## config.mk

```make
export PLATFORM = ihp-sg13g2
export DESIGN_NAME = mmio_responder_flat
export DESIGN_NICKNAME = d
export VERILOG_FILES = /design/src/rtl/mmio_pkg.sv /design/src/rtl/mmio_responder_if.sv /design/src/rtl/mmio_fifo.sv /design/src/rtl/mmio_responder.sv /design/src/flat_wrapper.sv
export SDC_FILE = /design/constraint.sdc
export NUM_CORES = 1
export LEC_CHECK = 0
export BUFFER_PORTS_ARGS = -buffer_cell sg13g2_buf_2
export CAP_MARGIN = 20
export CORE_UTILIZATION = 57
export DETAILED_ROUTE_END_ITERATION = 12
export PLACE_DENSITY = 0.82
export SKIP_CTS_REPAIR_TIMING = 1
export SLEW_MARGIN = 20
export SYNTH_ARGS = -nofsm -noshare
export SYNTH_HDL_FRONTEND = slang
export SYNTH_SLANG_ARGS = --single-unit
```

## constraint.sdc

```tcl
create_clock -name clk -period 1.8 [get_ports clk]
set_clock_uncertainty 0.1 [all_clocks]
set_input_delay 0.27 -clock clk [delete_from_list [all_inputs] [get_ports clk]]
set_output_delay 0.27 -clock clk [all_outputs]
set_load 0.02 [all_outputs]
```

## src/rtl/mmio_pkg.sv

```systemverilog
// Shared definitions for the MMIO responder: register offsets, STATUS layout, reset values.
// Latency: none (constants and types only).
// Backpressure: not applicable.
package mmio_pkg;

  localparam int DATA_W = 16;
  localparam int LED_W  = 10;
  localparam int SW_W   = 10;

  // Word offsets inside the 16-word I/O window
  localparam logic [3:0] MMIO_LED    = 4'h0;
  localparam logic [3:0] MMIO_SW     = 4'h1;
  localparam logic [3:0] MMIO_TCOUNT = 4'h2;
  localparam logic [3:0] MMIO_TCMP   = 4'h3;
  localparam logic [3:0] MMIO_STATUS = 4'h4;
  localparam logic [3:0] MMIO_TXDATA = 4'h5;

  // STATUS bit positions
  localparam int ST_MATCH  = 0;
  localparam int ST_OVF    = 1;
  localparam int ST_FULL   = 2;
  localparam int ST_EMPTY  = 3;
  localparam int ST_CNT_LO = 4;
  localparam int ST_CNT_HI = 7;

  // Compare register starts at all-ones so the match flag stays quiet after reset
  localparam logic [DATA_W-1:0] TCMP_RST = 16'hFFFF;

  // STATUS word; field order mirrors the bit positions above
  typedef struct packed {
    logic [7:0] rsvd;
    logic [3:0] cnt;
    logic       empty;
    logic       full;
    logic       ovf;
    logic       match;
  } status_t;

  // True when the address falls in the 16-word window starting at base
  function automatic logic in_window(input logic [DATA_W-1:0] addr,
                                     input logic [DATA_W-1:0] base);
    return addr[DATA_W-1:4] == base[DATA_W-1:4];
  endfunction

endpackage

```

## src/rtl/mmio_responder_if.sv

```systemverilog
// CPU data-port bundle between the control FSM (master) and the MMIO responder (slave).
// Latency: hit is combinational; rd_data/rd_hit are registered one cycle after re.
// Backpressure: none; every strobe is accepted in the cycle it is sampled.
interface mmio_responder_if;
  import mmio_pkg::*;

  logic [DATA_W-1:0] addr;
  logic [DATA_W-1:0] wr_data;
  logic              we;
  logic              re;
  logic              hit;
  logic [DATA_W-1:0] rd_data;
  logic              rd_hit;

  modport master (
    output addr, wr_data, we, re,
    input  hit, rd_data, rd_hit
  );

  modport slave (
    input  addr, wr_data, we, re,
    output hit, rd_data, rd_hit
  );

endinterface

```

## src/rtl/mmio_fifo.sv

```systemverilog
// Synchronous FIFO with push/pop/full/empty/count; head is read straight from the storage flops.
// Latency: a push is visible at the head one cycle later; a pop advances the head one cycle later.
// Backpressure: pop is evaluated before push, so a full FIFO accepts a push when popped in the same cycle; otherwise the push is dropped and flagged.
module mmio_fifo #(
  parameter int WIDTH = 16,
  parameter int DEPTH = 4
) (
  input  logic                         clk,
  input  logic                         reset,
  input  logic                         push,
  input  logic [WIDTH-1:0]             push_data,
  input  logic                         pop,
  output logic [WIDTH-1:0]             head,
  output logic                         full,
  output logic                         empty,
  output logic [$clog2(DEPTH+1)-1:0]   count,
  output logic                         drop
);

  localparam int PW = $clog2(DEPTH);
  localparam int CW = $clog2(DEPTH+1);
  localparam logic [CW-1:0] FULL_CNT = CW'(DEPTH);

  logic [WIDTH-1:0] mem [DEPTH];
  logic [PW-1:0]    rd_ptr;
  logic [PW-1:0]    wr_ptr;
  logic             do_pop;
  logic             do_push;

  assign full    = (count == FULL_CNT);
  assign empty   = (count == '0);
  assign do_pop  = pop & ~empty;
  // A pop in the same cycle frees the slot the push is about to use
  assign do_push = push & (~full | do_pop);
  assign drop    = push & full & ~do_pop;
  assign head    = mem[rd_ptr];

  // Pointers wrap naturally because DEPTH is a power of two
  always_ff @(posedge clk) begin
    if (reset) begin
      rd_ptr <= '0;
      wr_ptr <= '0;
      count  <= '0;
      for (int i = 0; i < DEPTH; i++) mem[i] <= '0;
    end else begin
      if (do_pop) rd_ptr <= rd_ptr + 1'b1;
      if (do_push) begin
        mem[wr_ptr] <= push_data;
        wr_ptr      <= wr_ptr + 1'b1;
      end
      count <= count + CW'(do_push) - CW'(do_pop);
    end
  end

endmodule

```

## src/rtl/mmio_responder.sv

```systemverilog
// MMIO target on CPU port A: LED reg, synced switches, prescaled timer with sticky match, TX FIFO; timer built only with MMIO_TIMER_EN defined.
// Latency: hit combinational; loads return 1 cycle after re (BRAM-matched); stores commit at the sampling edge.
// Backpressure: CPU side never stalls; TX drains on tx_valid & tx_ready, pushes into a full FIFO without a pop are dropped and set overflow.
module mmio_responder
  import mmio_pkg::*;
#(
  parameter logic [15:0] BASE_ADDR  = 16'hFFF0,
  parameter int          FIFO_DEPTH = 4,
  parameter int          PRESCALE   = 50000
) (
  input  logic              clk,
  input  logic              reset,
  mmio_responder_if.slave   bus,
  input  logic [SW_W-1:0]   switches,
  output logic [LED_W-1:0]  leds,
  output logic [DATA_W-1:0] tx_data,
  output logic              tx_valid,
  input  logic              tx_ready
);

  localparam int CW = $clog2(FIFO_DEPTH+1);

  logic [3:0]        offset;
  logic              wr_stb;
  logic              rd_stb;
  logic              stat_clr;
  logic [LED_W-1:0]  led_reg;
  logic [SW_W-1:0]   sw_s1;
  logic [SW_W-1:0]   sw_s2;
  logic              ovf;
  logic              match;
  logic              match_set;
  logic [DATA_W-1:0] tcount_rd;
  logic [DATA_W-1:0] tcmp_rd;
  logic              fifo_push;
  logic              fifo_full;
  logic              fifo_empty;
  logic [CW-1:0]     fifo_count;
  logic [4:0]        fifo_count_ext;
  logic              fifo_drop;
  status_t           status;
  logic [DATA_W-1:0] rd_val;

  assign bus.hit   = in_window(bus.addr, BASE_ADDR);
  assign offset    = bus.addr[3:0];
  assign wr_stb    = bus.we & bus.hit;
  assign rd_stb    = bus.re & bus.hit;
  assign stat_clr  = rd_stb & (offset == MMIO_STATUS);
  assign fifo_push = wr_stb & (offset == MMIO_TXDATA);
  assign leds      = led_reg;
  assign tx_valid  = ~fifo_empty;

`ifdef MMIO_TIMER_EN
  localparam int PW = (PRESCALE > 1) ? $clog2(PRESCALE) : 1;
  localparam logic [PW-1:0] PRESC_LAST = PW'(PRESCALE - 1);

  logic [PW-1:0]     presc;
  logic [DATA_W-1:0] tcount;
  logic [DATA_W-1:0] tcmp;
  logic              tick;
  logic              tcount_wr;
  logic              tcmp_wr;

  assign tick      = (presc == PRESC_LAST);
  assign tcount_wr = wr_stb & (offset == MMIO_TCOUNT);
  assign tcmp_wr   = wr_stb & (offset == MMIO_TCMP);
  // A store to TCOUNT overrides the tick, so it can never raise match itself
  assign match_set = tick & ~tcount_wr & ((tcount + 16'd1) == tcmp);
  assign tcount_rd = tcount;
  assign tcmp_rd   = tcmp;

  // Prescaler, free-running counter and compare register
  always_ff @(posedge clk) begin
    if (reset) begin
      presc  <= '0;
      tcount <= '0;
      tcmp   <= TCMP_RST;
    end else begin
      if (tcount_wr) begin
        tcount <= bus.wr_data;
        presc  <= '0;
      end else if (tick) begin
        tcount <= tcount + 16'd1;
        presc  <= '0;
      end else begin
        presc  <= presc + 1'b1;
      end
      if (tcmp_wr) tcmp <= bus.wr_data;
    end
  end
`else
  assign match_set = 1'b0;
  assign tcount_rd = '0;
  assign tcmp_rd   = '0;
`endif

  mmio_fifo #(
    .WIDTH (DATA_W),
    .DEPTH (FIFO_DEPTH)
  ) u_fifo (
    .clk       (clk),
    .reset     (reset),
    .push      (fifo_push),
    .push_data (bus.wr_data),
    .pop       (tx_ready),
    .head      (tx_data),
    .full      (fifo_full),
    .empty     (fifo_empty),
    .count     (fifo_count),
    .drop      (fifo_drop)
  );

  // Count field is 4 bits wide; a 16-deep full FIFO reports 0 here and relies on the full bit
  assign fifo_count_ext = 5'(fifo_count);

  always_comb begin
    status       = '0;
    status.cnt   = fifo_count_ext[3:0];
    status.empty = fifo_empty;
    status.full  = fifo_full;
    status.ovf   = ovf;
    status.match = match;
  end

  // Read mux over current register values, so a same-cycle store is not yet visible
  always_comb begin
    rd_val = '0;
    case (offset)
      MMIO_LED:    rd_val = {{(DATA_W-LED_W){1'b0}}, led_reg};
      MMIO_SW:     rd_val = {{(DATA_W-SW_W){1'b0}}, sw_s2};
      MMIO_TCOUNT: rd_val = tcount_rd;
      MMIO_TCMP:   rd_val = tcmp_rd;
      MMIO_STATUS: rd_val = status;
      default:     rd_val = '0;
    endcase
  end

  // Two-flop synchronizer for the asynchronous board switches
  always_ff @(posedge clk) begin
    if (reset) begin
      sw_s1 <= '0;
      sw_s2 <= '0;
    end else begin
      sw_s1 <= switches;
      sw_s2 <= sw_s1;
    end
  end

  // LED register and registered load response; rd_data holds between qualified loads
  always_ff @(posedge clk) begin
    if (reset) begin
      led_reg     <= '0;
      bus.rd_data <= '0;
      bus.rd_hit  <= 1'b0;
    end else begin
      if (wr_stb && offset == MMIO_LED) led_reg <= bus.wr_data[LED_W-1:0];
      bus.rd_hit <= rd_stb;
      if (rd_stb) bus.rd_data <= rd_val;
    end
  end

  // Sticky STATUS flags; a set in the same cycle as the read-to-clear wins
  always_ff @(posedge clk) begin
    if (reset) begin
      ovf   <= 1'b0;
      match <= 1'b0;
    end else begin
      ovf   <= fifo_drop | (ovf & ~stat_clr);
      match <= match_set | (match & ~stat_clr);
    end
  end

endmodule

```

## src/flat_wrapper.sv

```systemverilog
// flat-port wrapper written by rule: the top's interface ports become plain ports
module mmio_responder_flat import mmio_pkg::*;
#(
  parameter logic [15:0] BASE_ADDR  = 16'hFFF0,
  parameter int          FIFO_DEPTH = 4,
  parameter int          PRESCALE   = 50000
)
  (clk, reset, switches, leds, tx_data, tx_valid, tx_ready, bus_addr, bus_wr_data, bus_we, bus_re, bus_hit, bus_rd_data, bus_rd_hit);
  mmio_responder_if bus_i ();
  input  logic clk;
  input  logic reset;
  input  logic [SW_W-1:0] switches;
  output logic [LED_W-1:0] leds;
  output logic [DATA_W-1:0] tx_data;
  output logic tx_valid;
  input  logic tx_ready;
  input wire logic [$bits(bus_i.addr)-1:0] bus_addr;
  input wire logic [$bits(bus_i.wr_data)-1:0] bus_wr_data;
  input wire logic [$bits(bus_i.we)-1:0] bus_we;
  input wire logic [$bits(bus_i.re)-1:0] bus_re;
  output wire logic [$bits(bus_i.hit)-1:0] bus_hit;
  output wire logic [$bits(bus_i.rd_data)-1:0] bus_rd_data;
  output wire logic [$bits(bus_i.rd_hit)-1:0] bus_rd_hit;
  assign bus_i.addr = bus_addr;
  assign bus_i.wr_data = bus_wr_data;
  assign bus_i.we = bus_we;
  assign bus_i.re = bus_re;
  assign bus_hit = bus_i.hit;
  assign bus_rd_data = bus_i.rd_data;
  assign bus_rd_hit = bus_i.rd_hit;
  mmio_responder #(.BASE_ADDR(BASE_ADDR), .FIFO_DEPTH(FIFO_DEPTH), .PRESCALE(PRESCALE)) u_core (.clk(clk), .reset(reset), .bus(bus_i), .switches(switches), .leds(leds), .tx_data(tx_data), .tx_valid(tx_valid), .tx_ready(tx_ready));
endmodule
```

# [Yosys cells after proc, flatten, opt, wreduce, memory -nomap -nowiden]
# Memories as Yosys holds them, arrays and structs flattened. A register that Yosys moved wholly into a read port is not among the register bits.
# Cells that the tools add are included.
[totals] register_bits=56 ram_bits=64 n_memories=1
[op_classes] addsub=4 n_eq_ne=5 muxes=11 bitwise_logic=16 reduce_logical=4
[memory_table] memory="u_core.u_fifo.mem" depth=4 width=16 rd=1 rd_ports_with_merged_regs=1 wr=4 line_no="mmio_fifo.sv:24" source="logic [WIDTH-1:0] mem [DEPTH];"
[op_table] operator="10-bit one-hot mux with 3 select lines" n=1
[op_table] operator="16-bit 2-to-1 mux" n=1
[op_table] operator="16-bit OR reduction" n=1
[op_table] operator="12-bit == test, second input constant" n=1
[op_table] operator="1-bit AND" n=10
[op_table] operator="4-bit by 3-bit == test with 1-bit output, second input constant" n=2
[op_table] operator="1-bit 2-to-1 mux" n=6
[op_table] operator="2-bit 2-to-1 mux" n=3
[op_table] operator="2-bit by 1-bit adder with 2-bit output, second input constant" n=2
[op_table] operator="4-bit by 1-bit == test with 1-bit output, second input constant" n=1
[op_table] operator="4-bit logical NOT" n=1
[op_table] operator="1-bit inverter" n=4
[op_table] operator="3-bit by 1-bit adder with 3-bit output" n=1
[op_table] operator="3-bit == test, second input constant" n=1
[op_table] operator="3-bit logical NOT" n=1
[op_table] operator="3-bit by 1-bit subtractor with 3-bit output" n=1
[op_table] operator="1-bit bitwise OR" n=2
[op_table] operator="1-bit logical AND" n=1

# [Depth between registers and ports, before layout]
# Gate-level depths: netlist (run 1).
[logic_depth] word_depth=10 ltp_mapped=8 ltp_nobuf=6

# [Modules after synthesis]
# From an unflattened synthesis (run 1), not the netlist that was laid out.
[hier_totals] cells_unflattened=542 hier_area_um2=10187.6
[by_module_without_submodules] module="mmio_fifo" instances=1 cells_per_inst=365 area_per_inst_um2=6785.8 seq_area_each_um2=3576.2
[by_module_without_submodules] module="mmio_responder" instances=1 cells_per_inst=177 area_per_inst_um2=3401.7 seq_area_each_um2=2106.5

# [Worst setup path before layout (run 1)]
# No wires, ideal clock.
[synth_path] kind="input -> register" startpoint="in bus_addr[10]" endpoint="mem u_core.u_fifo.mem[3][14]" setup_ps=118 arrival_ps=1233 setup_slack_ps=348 stages=8 cell_sequence="nand4_1 -> or3_1 -> buf_4 -> or4_1 -> or2_1 -> buf_8 -> buf_16 -> mux2_1"
[synth_lines] item="from (decl)" line_no="flat_wrapper.sv:17" source="input wire logic [$bits(bus_i.addr)-1:0] bus_addr;"
[synth_lines] item="to (decl)" line_no="mmio_fifo.sv:24"

==> key figures, run 1 <==
STA
  • Fin worst setup slack: between 100 and 150 ps
  • Final hold violation count: 0
  • Final critical path time including I/O delays and setup: approximately 1700 ps
  • Slew at the pin closest to its max-slew limit: about 290 ps
  • Pins Over Slew Limit: 0
  • Unrepaired setup endpoints after global routing: false
  • Worst rel slew slack: between 80% and 90%
  • Setup Viol. Count Final: 0
  • Pins over their fanout limit: 1
  • Final-layout setup total negative slack: 0 ps
  • Maximum clock frequency: roughly 600 MHz
  • Period utilisation layout: between 90% and 100%

Final layout
  • Fraction of layout instances using a drive strength above 1: 20.72%
  • Layout Cells excl Fill: between 700 and 800
  • Layout-stage area growth over the synthesis result: 25.89%
  • Fillcell total: 750
  • Post-Route Utilization: roughly three quarters
  • # nets final: a little under 800
  • Count of inserted antenna diode cells: 0

Logic synthesis
  • Most instantiated library cell after synthesis: sg13g2_dfrbpq_1
  • Proportion of netlist area held by the largest area contributor: a little under three fifths
  • Synthesized netlist cell count: between 400 and 500
  • Sequential share of the synthesized area: 55.23%
  • Warning count from the yosys run: 1
  • Unique cell type count in the Yosys netlist: 35
  • Yosys reg bits: ~120
  • Yosys top cell by area: sg13g2_dfrbpq_1
  • Post-synth design cell area: approximately 0.010 mm^2
  • Most frequent cells after synthesis: sg13g2_dfrbpq_1 (116), sg13g2_nor2b_1 (101), sg13g2_mux2_1 (77), sg13g2_buf_1 (30)
  • Top cells by area in the synthesized netlist: sg13g2_dfrbpq_1 (55%), sg13g2_mux2_1 (14%), sg13g2_nor2b_1 (8.9%), sg13g2_mux4_1 (5.9%), sg13g2_buf_1 (2.1%)
  • Most frequently used flop master after synthesis: sg13g2_dfrbpq_1
  • Per-instance average area after synthesis: approximately 22 um^2

Global route
  • Number of global-route vias before repair: about 4,300
  • Maximum number of pins on one net before global-route repair: 17
  • Remaining Overflow, GRT: 0
  • Global-route wire length before repair: between 20,000 and 30,000 um
  • Initial antenna violation count: 0
  • GR Util All Layers: under 10%

Hold path
  • Hold path endpoint: u_core.leds[0]$_SDFFE_PP0P_
  • Hold crit path type: input port to flop
  • Hold Path Origin: bus_wr_data[0]
  • Cell count of the worst hold path: 3

Detailed routing
  • Number of nets with antenna violations after detailed routing: 0
  • Vias/cell: about 5.3
  • Metal4 wire length: approximately 450 um
  • Length of routed wiring on Metal2: approximately 11,000 um
  • Length of the first detailed-routing pass in iterations: 4
  • Wire length reported by the detailed router: between 15,000 and 20,000 um
  • Metal3 WL post-DR: approximately 7700 um
  • Post-detailed-route wirelength per cell: around 25 um
  • Post-route DRC: 0
  • DRC violation total after the first TritonRoute iteration: approximately 240
  • DR vias: approximately 4,000

Critical path
  • Highest fanout seen on the critical path: 8
  • Crit path top cell by count: sg13g2_buf_2
  • Worst setup path class: flop to primary output
  • Endpoint kind of the worst setup timing path: primary output
  • Cells along the critical path: buf_2 > mux4_1 > buf_2
  • Depth of the worst register-to-register path: 7
  • Startpoint of the most critical register-to-register path: u_core.u_fifo.count[2]$_SDFF_PP0_
  • Kind of launch point of the worst setup path: flop
  • Crit-path max cell delay: 310 ps
  • CP arrival: around 1300 ps
  • Worst flop-to-flop path endpoint: u_core.u_fifo.mem[2][3]$_SDFFCE_PN0P_
  • Reg-to-reg setup timing slack: slightly below 300 ps
  • Worst Path Required: 1430 ps
  • Cell type of the slowest stage on the worst timing path: sg13g2_mux4_1

Floorplan
  • Die Area: ~0.029 mm^2
  • Die outline height: around 170 um
  • I/O pin total: 92
  • Core outline area: around 0.018 mm^2
  • Starting utilization of the core area: slightly below 60%
  • Well Taps: 0
  • Std cell rows: 35
  • Horiz. Die Dim: roughly 170 um

Clock network
  • Clock latency on the worst-skew pair: about 420 ps
  • Number of sinks driven by the clock tree: 116
  • Clock Path Buffers: 3
  • TritonCTS Buffers: slightly below 50
  • Clock-pin slew reported for the worst setup and hold paths after clock tree synthesis: ~40 ps
  • Clock tree from TritonCTS: done
  • CTS H-Tree Depth: 5
  • Cell at the root of the clock tree: sg13g2_buf_4

Outcome
  • Result of the run: complete, but fails checks
  • Violated checks: fanout limit

Power
  • Overall Power: slightly below 6 mW
  • Maximum resistive drop on vdd: 3.717 mV
  • Pwr/cell area: 449.7 mW/mm^2
  • Leakage: between 300 and 400 nW

Flow run
  • Reported max-cap violation count: 0

Place
  • Post-placement cell count: roughly 700
  • Total half-perimeter wirelength after legalization and detailed placement: approximately 14,000 um
  • Quantity of I/O buffers inserted on ports: 85
  • Final RePlAce weighted congestion: 0.5345
  • Post-placement worst setup slack: 121.8 ps
how the worst max path moves through the flow:
stage	start	endpoint	cells past startpoint
2_1_floorplan	bus_addr[10]	u_core.u_fifo.mem[3][14]$_DFFE_PP_	8
3_3_place_gp	bus_addr[10]	u_core.u_fifo.mem[1][4]$_SDFFCE_PN0P_	7
3_5_place_dp	bus_addr[10]	u_core.u_fifo.mem[1][4]$_SDFFCE_PN0P_	7
4_1_cts	flop	tx_data[6]	3
5_1_grt	flop	tx_data[6]	3
6_report	flop	tx_data[6]	3
layout make-up:
type	count	area [um^2]	share of cell area, %
Clock buffer	49	856.4	6.612
Timing Repair Buffer	142	1339	10.34
Tie cell	122	885.4	6.836
Multi-Input combinational cell	303	4073	31.45
Sequential cell	116	5683	43.87
Inverter	9	50.80	0.3922
Clock inverter	12	65.32	0.5043
stage by stage:
| step | hold WS [ps] | instance area, um^2 |
|---|---|---|
| 3_3_place_gp | 147.9 | 11840 |
| 2_1_floorplan | 146.4 | 11160 |
| 4_1_cts | -114.6 | 12760 |
| 3_5_place_dp | 149.5 | 11840 |
| 5_1_grt | -0.1182 | 12950 |
| 6_report | 33.57 | 12950 |
sequential cells by signal, indices dropped and copies added (netlist names), named ones only:
name / cells
u_core.ovf: 1
u_core.sw_s1: 10
u_core.u_fifo.rd_ptr: 2
u_core.match: 1
u_core.leds: 10
u_core.u_fifo.wr_ptr: 2
u_core.bus.rd_hit: 1
u_core.u_fifo.mem: 64
u_core.bus.rd_data: 10
u_core.sw_s2: 10
u_core.u_fifo.count: 3
worst max-delay path, delay by kind of cell, from the launching register on:
kind	cells	cell delay [ps]
flip-flops	1	220
multiplexers	1	310
buffers and inverters	2	350
cell families (layout without fill, tap and decap cells):
family          count (synthesis)  after routing  share of synthesized area, %
xor+xnor                        3              3                        0.4232
simple gates                  180            180                         16.17
mux                           100            100                         20.86
other cells                     2            122                        0.1411
flops                         116            116                         55.23
buf+inv                        52            212                         5.043
compound gates                 20             20                         2.134
report_power, final:
| group | total [mW] | internal (mW) | switching, mW |
|---|---|---|---|
| Clock | 2.14 | 1.34 | 0.804 |
| Sequential | 3.51 | 3.50 | 0.00269 |
| Combinational | 0.179 | 0.0737 | 0.105 |
cell usage in the layout, fill, tap and decap left out, types with 2 or more instances in the layout:
master,n
sg13g2_a21oi_1,9
sg13g2_a221oi_1,7
sg13g2_and2_1,13
sg13g2_buf_1,34
sg13g2_buf_2,93
sg13g2_buf_4,35
sg13g2_buf_8,17
sg13g2_dfrbpq_1,116
sg13g2_dlygate4sd3_1,12
sg13g2_inv_1,20
sg13g2_mux2_1,77
sg13g2_mux2_2,7
sg13g2_mux4_1,16
sg13g2_nand2_1,9
sg13g2_nand3_1,6
sg13g2_nand4_1,7
sg13g2_nor2_1,16
sg13g2_nor2b_1,101
sg13g2_nor3_1,14
sg13g2_nor4_1,2
sg13g2_nor4_2,2
sg13g2_o21ai_1,4
sg13g2_or4_1,3
sg13g2_tiehi,116
sg13g2_tielo,6
sg13g2_xnor2_1,2
routing by layer:
layer | part of all wire (%) | track usage (%)
Metal2 | 57 | 23.20
Metal3 | 41 | 13.35
Metal4 | 2.4 | 0
Metal5 | 0 | 0
Power figures use the tool's default switching activity.
==> inputs of run 2 (changes only) <==
- HOLD_SLACK_MARGIN: not set -> 0.1
- TNS_END_PERCENT: not set -> 1
==> key figures, run 2 (synthesis gave the netlist of run 1 again) <==
Critical path
  • Startpoint of the most critical register-to-register path: u_core.u_fifo.count[2]$_SDFF_PP0_ (unchanged)
  • Crit-path max cell delay: 310 ps (about the same)
  • Endpoint kind of the worst setup timing path: primary output (unchanged)
  • Crit. path cell count: 3 (unchanged)
  • Kind of launch point of the worst setup path: flop (unchanged)
  • Worst Path Required: 1430 ps (about the same)
  • Worst flop-to-flop path endpoint: u_core.u_fifo.mem[2][3]$_SDFFCE_PN0P_ (unchanged)
  • Cell type of the slowest stage on the worst timing path: sg13g2_mux4_1 (unchanged)
  • Depth of the worst register-to-register path: 7 (unchanged)
  • Critical path buffer and inverter count: 2 (unchanged)
  • CP Capture Point: tx_data[6] (unchanged)
  • Worst setup path class: flop to primary output (unchanged)
  • Crit path top cell by count: sg13g2_buf_2 (unchanged)
  • CP arrival: 1300 ps (about the same)
  • Cells along the critical path: buf_2 > mux4_1 > buf_2 (unchanged)
  • Highest fanout seen on the critical path: 8 (unchanged)
  • Reg-to-reg setup timing slack: 290 ps (about the same)
  • Crit-path leading delay family: buffers and inverters (unchanged)

Detailed routing
  • DRC violation total after the first TritonRoute iteration: 244 (was 236)
  • Number of nets with antenna violations after detailed routing: 0 (unchanged)
  • Wire length reported by the detailed router: 19,290 um (was 18,820 um)
  • Vias/cell: 5.358 (was 5.332)
  • Length of the first detailed-routing pass in iterations: 4 (unchanged)
  • Post-detailed-route wirelength per cell: 24.99 um (about the same)
  • DR vias: 4,136 (was 4,015)
  • Post-route DRC: 0 (unchanged)

Floorplan
  • Horiz. Die Dim: 169.4 um (unchanged)
  • Starting utilization of the core area: 58.07% (unchanged)
  • Core outline area: 0.01772 mm^2 (unchanged)
  • I/O pin total: 92 (unchanged)
  • Die Area: 0.02868 mm^2 (unchanged)
  • Std cell rows: 35 (unchanged)
  • Well Taps: 0 (unchanged)
  • Die outline height: 169.4 um (unchanged)

Hold path
  • Cell count of the worst hold path: 4 (was 3)
  • Hold Path Origin: bus_addr[2] (was bus_wr_data[0])
  • Hold crit path type: input port to flop (unchanged)

Clock network
  • Number of sinks driven by the clock tree: 116 (unchanged)
  • Cell at the root of the clock tree: sg13g2_buf_4 (unchanged)
  • TritonCTS Buffers: 49 (unchanged)
  • Clock Path Buffers: 3 (unchanged)
  • CTS H-Tree Depth: 5 (unchanged)
  • Clock-pin slew reported for the worst setup and hold paths after clock tree synthesis: 30 ps (was 40 ps)
  • Clock latency on the worst-skew pair: 420 ps (about the same)
  • Clock tree from TritonCTS: done (unchanged)

Place
  • Post-placement worst setup slack: 121.8 ps (unchanged)
  • Total half-perimeter wirelength after legalization and detailed placement: 13,850 um (unchanged)
  • Post-place instance area: 0.01184 mm^2 (unchanged)
  • Final RePlAce weighted congestion: 0.5345 (unchanged)
  • Quantity of I/O buffers inserted on ports: 85 (unchanged)

STA
  • Final critical path time including I/O delays and setup: 1669 ps (was 1665 ps)
  • Period utilisation layout: 92.71% (was 92.52%)
  • Pins over their fanout limit: 1 (unchanged)
  • Worst rel slew slack: 88.63% (was 88.62%)
  • Slew at the pin closest to its max-slew limit: 285.0 ps (was 285.2 ps)
  • Setup Viol. Count Final: 0 (unchanged)
  • Fin worst setup slack: 131.3 ps (was 134.7 ps)
  • Maximum clock frequency: 599.3 MHz (was 600.5 MHz)
  • Unrepaired setup endpoints after global routing: false (unchanged)
  • Final hold violation count: 0 (unchanged)
  • Pins Over Slew Limit: 0 (unchanged)
  • Final-layout setup total negative slack: 0 ps (unchanged)

Global route
  • Number of global-route vias before repair: 4,265 (unchanged)
  • Initial antenna violation count: 0 (unchanged)
  • GR Util All Layers: 8.862% (unchanged)
  • Maximum number of pins on one net before global-route repair: 17 (unchanged)
  • Remaining Overflow, GRT: 0 (unchanged)
  • Global-route wire length before repair: 28,840 um (unchanged)

Outcome
  • Violated checks: fanout limit (unchanged)
  • Result of the run: complete, but fails checks (unchanged)

Final layout
  • Register containing the most flip-flops in the final layout: u_core.u_fifo.mem (unchanged)
  • # nets final: 809 (was 790)
  • Commonest cells after routing, fill and taps aside: sg13g2_dfrbpq_1 (116), sg13g2_tiehi (116), sg13g2_nor2b_1 (101) (unchanged)
  • Fraction of layout instances using a drive strength above 1: 20.21% (was 20.72%)
  • Layout-stage area growth over the synthesis result: 28.90% (was 25.89%)
  • Max FFs per register: 64 (unchanged)
  • Post-Route Utilization: 74.86% (was 73.11%)
  • Count of inserted antenna diode cells: 0 (unchanged)
  • Summed area of non-filler cells in the final layout: 0.01326 mm^2 (was 0.01295 mm^2)
  • Fillcell total: 714 (was 750)

Power
  • Internal power: 4.934 mW (was 4.913 mW)
  • Maximum resistive drop on vdd: 3.732 mV (was 3.717 mV)
  • Leakage: 372.4 nW (was 381.4 nW)
  • Pwr/cell area: 440.7 mW/mm^2 (was 449.7 mW/mm^2)
  • Overall Power: 5.846 mW (was 5.825 mW)
  • Part of the power in combinational logic: 3.5% (was 3.1%)
  • Switching power summed over all nets: 0.9111 mW (was 0.9114 mW)
  • Sequential cell fraction of total power: 60.0% (was 60.2%)
  • Switching power as a share of total power: 15.59% (was 15.65%)
  • Part of the power in the clock network: 36.5% (was 36.7%)

Flow run
  • Reported max-cap violation count: 0 (unchanged)
[run 2: layer usage]
metal	vias to the layer above	global-route usage [%]	wire length (um)
Metal1	2198	-	-
Metal2	1875	23.20	11030
Metal3	63	13.35	7827
Metal4	0	0	429
Metal5	-	0	0
[run 2: worst min-delay path by stage]
| stage | end | slack [ps] |
|---|---|---|
| 2_1_floorplan | u_core.sw_s2[0]$_SDFF_PP0_ | 150 |
| 4_1_cts | u_core.sw_s1[5]$_SDFF_PP0_ | -110 |
| 6_report | u_core.ovf$_SDFF_PP0_ | 120 |
| 5_1_grt | u_core.bus.rd_data[7]$_SDFFE_PP0P_ | 100 |
| 3_5_place_dp | u_core.sw_s2[3]$_SDFF_PP0_ | 150 |
| 3_3_place_gp | u_core.sw_s2[7]$_SDFF_PP0_ | 150 |
[run 2: power by group through the flow]
stage	Clock (mW)	Combinational, mW	Sequential [mW]
after floorplan	0	0.0957	3.54
after global placement	0	0.150	3.54
after detailed placement	0	0.154	3.54
after CTS	2.16	0.155	3.51
after global routing	2.29	0.224	3.50
final	2.13	0.204	3.51
[run 2: final cells by class]
cell class	count	area [um^2]	area share, %
timing repair buffer	161	1649	12.43
tie	122	885.4	6.676
clock inverter	12	65.32	0.4925
inverter	9	50.80	0.3830
sequential	116	5683	42.85
clock buffer	49	856.4	6.457
multi-input combinational	303	4073	30.71
[run 2: stage by stage]
step                cells  hold slack, ps
finish                772           119.9
global route          772           104.4
CTS                   741          -114.6
detailed placement    680           149.5
global placement      680           147.9
floorplan             593           146.4
[run 2: worst reg2reg max path: cells and delay by family, from the launching register on]
family / cells / stage delay [ps]
AND/OR/NAND/NOR: 3 / 340
buffers and inverters: 3 / 500
flip-flops: 1 / 230
multiplexers: 1 / 210
==> inputs of run 3 (changes only) <==
- SLEW_MARGIN: 20 -> 30
- clock period: 1.8 -> 1.9 ns (I/O delays scaled with it)
==> key figures, run 3 (synthesis gave the netlist of run 1 again) <==
Critical path
  • Kind of launch point of the worst setup path: flop (unchanged)
  • Worst setup path class: flop to primary output (unchanged)
  • Highest fanout seen on the critical path: 6 (was 8)
  • Worst Path Required: 1510 ps (was 1430 ps)
  • Endpoint kind of the worst setup timing path: primary output (unchanged)
  • CP arrival: 1410 ps (was 1300 ps)

STA
  • Pins Over Slew Limit: 0 (unchanged)
  • Period utilisation layout: 94.55%
  • Final critical path time including I/O delays and setup: 1796 ps
  • Final hold violation count: 0 (unchanged)
  • Slew at the pin closest to its max-slew limit: 294.4 ps (was 285.0 ps)
  • Pins over their fanout limit: 1 (unchanged)
  • Worst rel slew slack: 88.26% (was 88.63%)
  • Setup Viol. Count Final: 0 (unchanged)
  • Final-layout setup total negative slack: 0 ps (unchanged)
  • Unrepaired setup endpoints after global routing: false (unchanged)
  • Maximum clock frequency: around 560 MHz
  • Final hold slack: 126.0 ps (was 119.9 ps)

Clock network
  • Number of sinks driven by the clock tree: 116 (unchanged)
  • Clock latency on the worst-skew pair: 420 ps (about the same)
  • Clock tree from TritonCTS: done (unchanged)
  • TritonCTS Buffers: 49 (unchanged)
  • CTS H-Tree Depth: 5 (unchanged)
  • Cell at the root of the clock tree: sg13g2_buf_4 (unchanged)
  • Clock-pin slew reported for the worst setup and hold paths after clock tree synthesis: 40 ps (was 30 ps)
  • Clock Path Buffers: 3 (unchanged)

Global route
  • Remaining Overflow, GRT: 0 (unchanged)
  • Global-route wire length before repair: 28,920 um (was 28,840 um)
  • GR Util All Layers: 8.873% (was 8.862%)
  • Number of global-route vias before repair: 4,377 (was 4,265)
  • Maximum number of pins on one net before global-route repair: 17 (unchanged)
  • Initial antenna violation count: 0 (unchanged)

Power
  • Pwr/cell area: 418.5 mW/mm^2 (was 440.7 mW/mm^2)
  • Maximum resistive drop on vdd: 3.332 mV (was 3.732 mV)
  • Leakage: 379.2 nW (was 372.4 nW)

Floorplan
  • Std cell rows: 35 (unchanged)
  • Well Taps: 0 (unchanged)
  • Die Area: 0.02868 mm^2 (unchanged)
  • Die outline height: 169.4 um (unchanged)
  • Core outline area: 0.01772 mm^2 (unchanged)
  • I/O pin total: 92 (unchanged)
  • Starting utilization of the core area: 58.07% (unchanged)
  • Horiz. Die Dim: 169.4 um (unchanged)

Place
  • Quantity of I/O buffers inserted on ports: 85 (unchanged)
  • Total half-perimeter wirelength after legalization and detailed placement: 13,750 um (was 13,850 um)
  • Post-place instance area: 0.01179 mm^2 (was 0.01184 mm^2)
  • Final RePlAce weighted congestion: 0.5282 (was 0.5345)

Detailed routing
  • Vias/cell: 5.373 (was 5.358)
  • Metal3 WL post-DR: 7936 um (was 7827 um)
  • Length of routed wiring on Metal2: 10,640 um (was 11,030 um)
  • Wire length reported by the detailed router: 18,970 um (was 19,290 um)
  • Post-route DRC: 0 (unchanged)
  • Length of the first detailed-routing pass in iterations: 4 (unchanged)
  • Metal4 wire length: 399 um (was 429 um)
  • Post-detailed-route wirelength per cell: 24.77 um (was 24.99 um)
  • Number of nets with antenna violations after detailed routing: 0 (unchanged)
  • DRC violation total after the first TritonRoute iteration: 231 (was 244)
  • DR vias: 4,116 (was 4,136)

Final layout
  • Commonest cells after routing, fill and taps aside: sg13g2_dfrbpq_1 (116), sg13g2_tiehi (116), sg13g2_nor2b_1 (101) (unchanged)
  • # nets final: 803 (was 809)
  • Fillcell total: 714 (unchanged)
  • Count of inserted antenna diode cells: 0 (unchanged)
  • Layout-stage area growth over the synthesis result: 28.37% (was 28.90%)
  • Max FFs per register: 64 (unchanged)
  • Fraction of layout instances using a drive strength above 1: 19.84% (was 20.21%)
  • Register containing the most flip-flops in the final layout: u_core.u_fifo.mem (unchanged)
  • Summed area of non-filler cells in the final layout: 0.01321 mm^2 (was 0.01326 mm^2)

Flow run
  • Reported max-cap violation count: 0 (unchanged)

Hold path
  • Hold crit path type: input port to flop (unchanged)

Outcome
  • Violated checks: fanout limit (unchanged)
  • Result of the run: complete, but fails checks (unchanged)
==> run 3: cell types whose count changed in the layout (fill, tap and decap cells not counted) <==
cell / before / now
sg13g2_buf_2: 93 / 88
sg13g2_buf_1: 34 / 33
sg13g2_buf_4: 35 / 36
sg13g2_dlygate4sd3_1: 31 / 30
==> run 3: where the power goes <==
part           internal, mW  switching (mW)  total (mW)
registers              3.32         0.00244        3.32
clock network          1.27           0.747        2.01
logic                0.0883           0.104       0.192
==> run 3: worst max-delay path, stage by stage, from the launching register on <==
cell and delay (ps):
sg13g2_dfrbpq_1 350, sg13g2_buf_2 260, sg13g2_mux4_1 280, sg13g2_buf_2 110
==> run 3: metrics by stage <==
stage | setup WS, ps | utilization (%) | power, mW | instances
3_3_place_gp | 181.8 | 66.55 | 3.498 | 675
4_1_cts | 33.90 | 71.76 | 5.493 | 736
3_5_place_dp | 148.3 | 66.55 | 3.502 | 675
6_report | 103.5 | 74.55 | 5.528 | 766
5_1_grt | 25.23 | 74.55 | 5.686 | 766
2_1_floorplan | 433.5 | - | 3.447 | 593
==> run 3: layout make-up <==
class	count	area [um^2]	area share, %
timing repair buffer	155	1595	12.07
clock inverter	12	65.32	0.4945
multi-input combinational	303	4073	30.84
tie	122	885.4	6.703
inverter	9	50.80	0.3846
sequential	116	5683	43.02
clock buffer	49	856.4	6.484
==> run 3: worst paths after layout <==
check                                    start                                    end  slack [ps]  cells past startpoint
max reg2reg  u_core.u_fifo.count[2]$_SDFF_PP0_  u_core.u_fifo.mem[1][1]$_SDFFCE_PN0P_         310                      6
max                                       flop                            tx_data[10]         100                      3
min                                     bus_we                  u_core.ovf$_SDFF_PP0_         130                      4
min reg2reg         u_core.sw_s1[0]$_SDFF_PP0_             u_core.sw_s2[0]$_SDFF_PP0_         160                      1
==> run 3: routing by layer <==
| layer | track usage (%) | share of wire (%) | vias to the layer above |
|---|---|---|---|
| Metal5 | 0 | 0 | - |
| Metal2 | 22.81 | 56 | 1870 |
| Metal1 | - | - | 2186 |
| Metal4 | 0 | 2.1 | 0 |
| Metal3 | 13.68 | 42 | 60 |
